--- src/rtl/plic_claim_ctrl.sv ---
// plic_claim_ctrl: per-source IDLE/PENDING/CLAIMED gateway with registered claim responses.
// Define PLIC_CLAIM_RR_EN for round-robin same-ID claim arbitration (default: lowest target wins).
module plic_claim_ctrl #(
  parameter int SOURCES      = 8,
  parameter int TARGETS      = 2,
  parameter int SOURCES_BITS = 4
) (
  input  logic                                   clk_i,
  input  logic                                   rst_ni,
  input  logic [SOURCES-1:0]                     src_i,
  input  logic [TARGETS-1:0]                     claim_i,
  input  logic [TARGETS-1:0][SOURCES_BITS-1:0]   claim_id_i,
  input  logic [TARGETS-1:0]                     complete_i,
  input  logic [TARGETS-1:0][SOURCES_BITS-1:0]   complete_id_i,
  output logic [SOURCES-1:0]                     pending_o,
  output logic [TARGETS-1:0]                     claim_ack_o,
  output logic [TARGETS-1:0][SOURCES_BITS-1:0]   claim_id_o
);
  typedef enum logic [1:0] {IDLE, PENDING, CLAIMED} state_t;
  state_t st [SOURCES];
  logic [TARGETS-1:0] valid, win;
  logic [SOURCES-1:0] grant, done;
`ifdef PLIC_CLAIM_RR_EN
  localparam int PW = TARGETS > 1 ? $clog2(TARGETS) : 1;
  logic [PW-1:0] ptr, ptr_nxt;
  logic [TARGETS-1:0] conf;
  logic upd;
  function automatic int rank(input int t, input int p);
    return t >= p ? t - p : t + TARGETS - p;
  endfunction
`endif
  // A claim is only valid against a PENDING source; out-of-range IDs never match any source.
  always_comb begin
    valid = '0;
    win = '0;
    grant = '0;
    done = '0;
`ifdef PLIC_CLAIM_RR_EN
    conf = '0;
    ptr_nxt = ptr;
    upd = 1'b0;
`endif
    for (int t = 0; t < TARGETS; t++)
      for (int s = 0; s < SOURCES; s++)
        if (claim_i[t] && int'(claim_id_i[t]) == s + 1 && st[s] == PENDING) valid[t] = 1'b1;
    for (int t = 0; t < TARGETS; t++) begin
      win[t] = valid[t];
      for (int u = 0; u < TARGETS; u++)
        if (u != t && valid[u] && claim_id_i[u] == claim_id_i[t]) begin
`ifdef PLIC_CLAIM_RR_EN
          conf[t] = 1'b1;
          if (rank(u, int'(ptr)) < rank(t, int'(ptr))) win[t] = 1'b0;
`else
          if (u < t) win[t] = 1'b0;
`endif
        end
`ifdef PLIC_CLAIM_RR_EN
      if (win[t] && conf[t] && !upd) begin
        ptr_nxt = PW'((t + 1) % TARGETS);
        upd = 1'b1;
      end
`endif
    end
    for (int t = 0; t < TARGETS; t++)
      for (int s = 0; s < SOURCES; s++) begin
        if (win[t] && int'(claim_id_i[t]) == s + 1) grant[s] = 1'b1;
        if (complete_i[t] && int'(complete_id_i[t]) == s + 1) done[s] = 1'b1;
      end
  end
  always_comb
    for (int s = 0; s < SOURCES; s++) pending_o[s] = st[s] == PENDING;
  always_ff @(posedge clk_i or negedge rst_ni)
    if (!rst_ni) begin
      for (int s = 0; s < SOURCES; s++) st[s] <= IDLE;
      claim_ack_o <= '0;
      claim_id_o <= '0;
`ifdef PLIC_CLAIM_RR_EN
      ptr <= '0;
`endif
    end else begin
      for (int s = 0; s < SOURCES; s++)
        st[s] <= st[s] == IDLE    ? (src_i[s] ? PENDING : IDLE) :
                 st[s] == PENDING ? (grant[s] ? CLAIMED : PENDING) :
                                    (done[s]  ? IDLE    : CLAIMED);
      claim_ack_o <= claim_i;
      for (int t = 0; t < TARGETS; t++)
        if (claim_i[t]) claim_id_o[t] <= win[t] ? claim_id_i[t] : '0;
`ifdef PLIC_CLAIM_RR_EN
      ptr <= ptr_nxt;
`endif
    end
endmodule

--- config.mk ---
export PLATFORM = asap7
export DESIGN_NAME = plic_claim_ctrl
export DESIGN_NICKNAME = d
export VERILOG_FILES = /design/src/rtl/plic_claim_ctrl.sv
export SDC_FILE = /design/constraint.sdc
export NUM_CORES = 1
export LEC_CHECK = 0
export BUFFER_PORTS_ARGS = -buffer_cell BUFx4_ASAP7_75t_R
export CORE_MARGIN = 1
export CORE_UTILIZATION = 50
export CORNER = WC
export CTS_CLUSTER_DIAMETER = 25
export DETAILED_ROUTE_END_ITERATION = 6
export PLACE_DENSITY = 0.76
export SLEW_MARGIN = 20
export SYNTH_ARGS = -nofsm -noshare
export SYNTH_HDL_FRONTEND = slang
export SYNTH_SLANG_ARGS = --single-unit
export TNS_END_PERCENT = 30
--- constraint.sdc ---
# times in ps, capacitances in fF
create_clock -name clk_i -period 470 [get_ports clk_i]
set_clock_uncertainty 20 [all_clocks]
set_input_delay 23.5 -clock clk_i [delete_from_list [all_inputs] [get_ports clk_i]]
set_output_delay 23.5 -clock clk_i [all_outputs]
set_load 5 [all_outputs]
==> results of run 1 <==
power breakdown:
group          internal [mW]  switching [mW]  leakage, nW
registers             0.0710          0.0125         57.4
logic                 0.0873          0.0839          369
clock network        0.00599          0.0162         3.89
stage by stage:
step	hold slack, ps	TNS (ps)
2_1_floorplan	-24.7	-437
3_3_place_gp	30.5	-17.8
3_5_place_dp	31.0	-58.6
4_1_cts	0.162	-122
5_1_grt	0.969	-349
6_report	4.33	-139
critical path, cell delays in order, from the launching register on:
cell	delay (ps)
DFFASRHQNx1	123
NAND2x2	35
INVx3	14
AO32x1	44
OR4x1	59
AO221x1	56
BUFx6f	37
OA211x2	54
AOI21x1	20
area by class of cell:
class	count	area, um^2
Inverter	43	2.07
Timing Repair Buffer	115	9.93
Tap cell	52	1.52
Clock buffer	3	0.219
Fill cell	287	12.3
Sequential cell	26	9.86
Tie cell	26	1.14
Clock inverter	1	0.0729
Multi-Input combinational cell	131	14.0
sequential cells by signal, summed over array words and instances (netlist names):
signal,cells
st,16
claim_ack_o,2
claim_id_o,8
cell families (layout without fill, tap and decap cells):
logic type	after synthesis	after routing	share of synthesized area [%]
and+or+nand+nor	95	95	33.6
buffers and inverters	54	162	11.3
AOI/OAI and AO/OA	32	32	16.0
DFF	26	26	36.5
xor gates and xnor gates	4	4	2.38
other	1	26	0.162
synthesized netlist by cell type (all sizes together):
master     number
AND5            3
OA31            4
OR4             3
OA211           3
AO221           1
AND4           19
OR5             2
INV            43
OA21            1
AOI21           9
OR2             7
AND3           17
AO22            3
OR3            17
OAI21           1
AO21            1
AND2            4
BUF            11
AO32            4
AOI22           2
NOR2           10
XNOR2           4
DFFASRHQN      26
TIEHI           1
NAND2          13
OAI22           3
path summary, 6_finish.rpt:
kind / from / end / slack (ps) / cells past startpoint
worst max-delay path: st[1] / st[11] / -20 / 8
worst max register to register: st[1] / st[11] / -20 / 8
worst min register to register: claim_id_o[6] / claim_id_o[6] / 60 / 1
max in group asynchronous: rst_ni / st[10] / 361 / 4
min in group asynchronous: rst_ni / st[13] / 22 / 4
worst min-delay path: complete_i[0] / st[11] / 4 / 4
per-layer routing:
metal  track usage [%]  vias up
M7                   0        -
M6                   0        0
M5                3.23        0
M4                2.34       36
M3                17.3      196
M2                21.6     1293
M1                   -      970
what timing repair did:
item,4_1_cts,5_1_grt
setup buffers,4,1
gates resized for setup,3,1
endpoints found under the hold margin,48,5
setup endpoints to repair,17,20
pin swaps,9,3
hold buffers,32,4
==> reports/qor.csv, run 1 <==
stage,metric,value,unit
setup_path,cp-end-kind,register,
flow_run,cap_violations,0,
global_route,grt_pass1_wl,1030,um
floorplan,die_w,9.35,um
power_and_ir_drop,power.density,7140,mW/mm^2
cells_and_area,areaGrowthSynthToFinish,43.8,%
synth,synth.area.top_cells,"DFFASRHQNx1, AND4x1, INVx1, OR3x1, AND3x1",
setup_path,required,500,ps
timing,slew_violations,0,
power_and_ir_drop,ir_worst_vdd,0.00220,V
global_route,grt_pass1_vias,2258,
synth,synth_top_area_share,36.5,%
floorplan,pin_count,48,
synth,synth_warnings,1,
route,dr.pass1.iters,4,
route,route.detailed.drc,0,
cells_and_area,drive_gt1_share,45.5,%
floorplan,die_h,9.35,um
cells_and_area,instances_no_fill,397,
setup_path,start_kind,register,
timing,fin_crit_sh,104,%
global_route,track_usage,9.10,%
cts,cts_tree,built,
floorplan,dieArea,87.4,um^2
route,post_drt_wl_per_cell,1.58,um
cells_and_area,layout_common_cells,"BUFx2, BUFx4, INVx1, DFFASRHQNx1, TIEHIx1",
cells_and_area,final_common_cell,BUFx2,
cts,cts_made_buffers,3,
cells_and_area,fin_util,75.9,%
timing,hold_viol_final,0,
power_and_ir_drop,p_total,0.277,mW
synth,netlist_area,27.0,um^2
power_and_ir_drop,p_leak,430,nW
place,place_area,35.5,um^2
timing,worst_pin_slew,177,ps
global_route,grt.overflow.total,0,
route,ant_nets,0,
place,placed_cells,352,
floorplan,core_region_area,51.2,um^2
synth,syn_inst,212,
route,routed_wl,628,um
synth,ys_ff_latch,26,
global_route,grt_max_degree,27,
route,m2_length,226,um
synth,avgSynthCellArea,0.127,um^2
setup_path,path_class,reg -> reg,
place,pre_cts_ws,-11.5,ps
setup_path,critPathMaxFanout,8,
cts,cts_max_level,1,
synth,ys_types,32,
route,m4_length,75,um
cells_and_area,diodes,0,
run_status,outcome,finished with violations,
route,first_iter_violations,47,
place,dpl.hpwl,482,um
synth,yosysTopAreaCell,DFFASRHQNx1,
synth,seq_area_frac_synth,36.5,%
cts,clk_pin_slew,74,ps
min_path,hold_path.class,in -> reg,
route,highest_layer,M5,
route,wl_m3,292,um
timing,fin_ws,-20.5,ps
timing,fmax,2.04,GHz
route,vias_per_cell,6.28,
cts,cts.sinks,26,
place,gp_congestion,0.526,
route,vias,2495,
cts,cts-root-buf,BUFx2,
place,io_buffers,47,
setup_path,cp.arrival,521,ps
floorplan,initial_core_util,52.8,%
cts,clock_latency,78,ps
run_status,violations,setup timing,
timing,rsz0062_at_grt,yes,
cts,cts.path.max_buffers,2,
floorplan,rows,26,
timing,setup_viol,13,
timing,finalCriticalPeriod,490,ps
cells_and_area,design_area,38.8,um^2
timing,relSlewSlack,44.8,%
cells_and_area,nets,376,
No activity file was read; power rests on OpenSTA's default activity.
==> inputs of run 2 (changes only) <==
--- a/config.mk
+++ b/config.mk
@@ -10,7 +10,9 @@
 export CORE_UTILIZATION = 50
 export CORNER = WC
 export CTS_CLUSTER_DIAMETER = 25
+export CTS_CLUSTER_SIZE = 28
 export DETAILED_ROUTE_END_ITERATION = 6
+export GPL_TIMING_DRIVEN = 0
 export PLACE_DENSITY = 0.76
 export SLEW_MARGIN = 20
 export SYNTH_ARGS = -nofsm -noshare
==> run 2 against run 1 <==
- the flow still finishes with violations (setup timing)
- hold slack improved by 0.30 ps
- combinational power decreased by 9%
- fmax shrank 2.6%
- final cell count shrank 2.0%
- global-route usage is 0.28 points lower
- via count is 0.20% lower
- critical path type unchanged
- critical endpoint unchanged
==> reports/qor.csv, run 2 (synthesized netlist as in run 1, its figures left out) <==
stage,metric,value,unit
run_status,outcome,finished with violations,
run_status,violations,setup timing,
cells_and_area,drive_gt1_share,44.5,%
cts,cts_max_level,1,
power_and_ir_drop,p_leak,424,nW
cells_and_area,fillers,277,
route,route.detailed.drc,0,
setup_path,path_delay_family,compound AO/OA/AOI/OAI gates,
timing,slew_violations,0,
cts,cts_made_buffers,3,
timing,finalCriticalPeriod,504,ps
setup_path,timing.rr.start,st[1],
global_route,grt.overflow.total,0,
power_and_ir_drop,seq_power_share,32.5,%
floorplan,initial_core_util,52.8,%
route,vias_per_cell,6.40,
cells_and_area,nets,368,
route,routed_wl,622,um
cells_and_area,diodes,0,
timing,fmax,1.99,GHz
place,io_buffers,41,
place,dpl.hpwl,457,um
floorplan,die_w,9.35,um
setup_path,cp-startpoint,st[1],
setup_path,cp_cell_sequence,NAND2x2 > INVx3 > AO32x1 > OR4x1 > AO221x1 > BUFx6f > OA211x2 > AOI21x1,
power_and_ir_drop,ir_worst_vdd,0.00213,V
setup_path,cp_slowest_cell,DFFASRHQNx1,
setup_path,path_class,reg -> reg,
cts,cts-root-buf,BUFx2,
floorplan,rows,26,
cts,clk_pin_slew,74,ps
setup_path,cp-end-kind,register,
timing,fin_crit_sh,107,%
place,gp_congestion,0.524,
setup_path,start_kind,register,
cells_and_area,final-seq-area,9.86,um^2
cells_and_area,top_regs,"st x16, claim_id_o x8, claim_ack_o x2",
timing,relSlewSlack,45.2,%
floorplan,dieArea,87.4,um^2
global_route,track_usage,8.82,%
route,ant_nets,0,
cts,cts.path.max_buffers,2,
cts,cts.sinks,26,
timing,fin_ws,-33.7,ps
floorplan,pin_count,48,
min_path,min_from,claim_id_i[7],
timing,setup_viol,20,
route,first_iter_violations,66,
power_and_ir_drop,switching_share,41.7,%
setup_path,rrSetupSlack,-34,ps
cells_and_area,areaGrowthSynthToFinish,42.0,%
power_and_ir_drop,power.density,6890,mW/mm^2
setup_path,critPathMaxFanout,8,
route,post_drt_wl_per_cell,1.60,um
cells_and_area,multi_input_area,14.1,um^2
timing,rsz0062_at_grt,yes,
global_route,grt_max_degree,27,
cells_and_area,largest_reg_flops,16,
timing,tns,-383,ps
power_and_ir_drop,p_comb_share,59.1,%
global_route,grt_pass1_wl,992,um
timing,hold_viol_final,0,
setup_path,cp.arrival,534,ps
route,dr.pass1.iters,3,
cts,cts_tree,built,
setup_path,cp_num_buf_inv,2,
global_route,grt_pass1_vias,2212,
power_and_ir_drop,total_switching_power,0.110,mW
power_and_ir_drop,power_frac_clock,8.3,%
timing,timing.hold.ws,4.64,ps
timing,worst_pin_slew,175,ps
floorplan,core_region_area,51.2,um^2
floorplan,die_h,9.35,um
setup_path,cp_slowest_stage_delay,123,ps
cells_and_area,regMostFlops,st,
cells_and_area,layout_common_cells,"BUFx2, BUFx4, INVx1, DFFASRHQNx1, TIEHIx1",
power_and_ir_drop,p_int,0.154,mW
min_path,hold_path.class,in -> reg,
setup_path,required,500,ps
cells_and_area,final_common_cell,BUFx2,
cts,clock_latency,77,ps
flow_run,cap_violations,0,
route,vias,2490,
run 2: cell count changes in the layout (fill, tap and decap cells not counted):
cell | previous run | this run
OR2x2 | 7 | 6
OR2x6 | 0 | 1
BUFx2 | 67 | 63
BUFx4 | 47 | 41
INVx2 | 5 | 6
INVx1 | 34 | 33
BUFx6f | 2 | 4
run 2: cell type report:
class / count / area share (%)
multi-input cells: 131 / 36.9
tie cells: 26 / 2.97
plain buffers: 9 / 2.36
clock buffers: 3 / 0.571
inverters: 43 / 5.44
flip-flops and latches: 26 / 25.7
repair buffers: 98 / 21.9
well taps: 52 / 3.96
clock inverters: 1 / 0.190
run 2: stage by stage:
stage | power (mW) | instances | cell area, um^2 | worst slack [ps] | util (%)
6_report | 0.264 | 389 | 38.3 | -33.7 | 74.9
5_1_grt | 0.274 | 389 | 38.3 | -41.4 | 74.9
4_1_cts | 0.261 | 379 | 37.5 | -33.5 | 73.3
3_5_place_dp | 0.227 | 330 | 33.9 | -69.7 | 66.2
3_3_place_gp | 0.226 | 330 | 33.9 | -67.9 | 66.2
2_1_floorplan | 0.193 | 237 | 28.2 | -55.5 | -
run 2: worst paths after layout:
check                                 to  depth (start not counted)
max                               st[11]                          8
min                               st[15]                          4
max reg2reg                       st[11]                          8
min reg2reg                claim_id_o[4]                          1
max in group asynchronous          st[6]                          4
min in group asynchronous  claim_id_o[6]                          4
run 2: timing repair:
action                                  in CTS  in global routing
hold buffers                                35                  7
gates cloned                                 0                  0
resized for setup                            2                  4
setup buffers                               11                  4
pin swaps                                   14                 10
endpoints found under the setup margin      20                 20
hold endpoints to repair                    48                  8
run 2: power by group through the flow:
stage / sequential [mW] / combinational, mW / clock, mW
global route: 0.0872 / 0.163 / 0.0240
detailed placement: 0.0878 / 0.139 / 0
global placement: 0.0874 / 0.138 / 0
floorplan: 0.0855 / 0.107 / 0
finish: 0.0860 / 0.156 / 0.0220
CTS: 0.0852 / 0.153 / 0.0226
run 2: per-layer routing:
layer  up-vias  share of wire, %  routed length (um)  track usage, %
M1         954                 -                   -               -
M2        1314                34                 214            20.3
M3         187                48                 300            16.6
M4          35                11                  70            2.53
M5           0               5.8                  36            3.82
M6           0                 0                   0               0
M7           -                 0                   0               0
run 2: worst register-to-register path: stages, from the launching register on:
cell and delay (ps):
DFFASRHQNx1 123, NAND2x2 39, INVx3 17, AO32x1 46, OR4x1 58, AO221x1 59
BUFx6f 38, OA211x2 56, AOI21x1 22
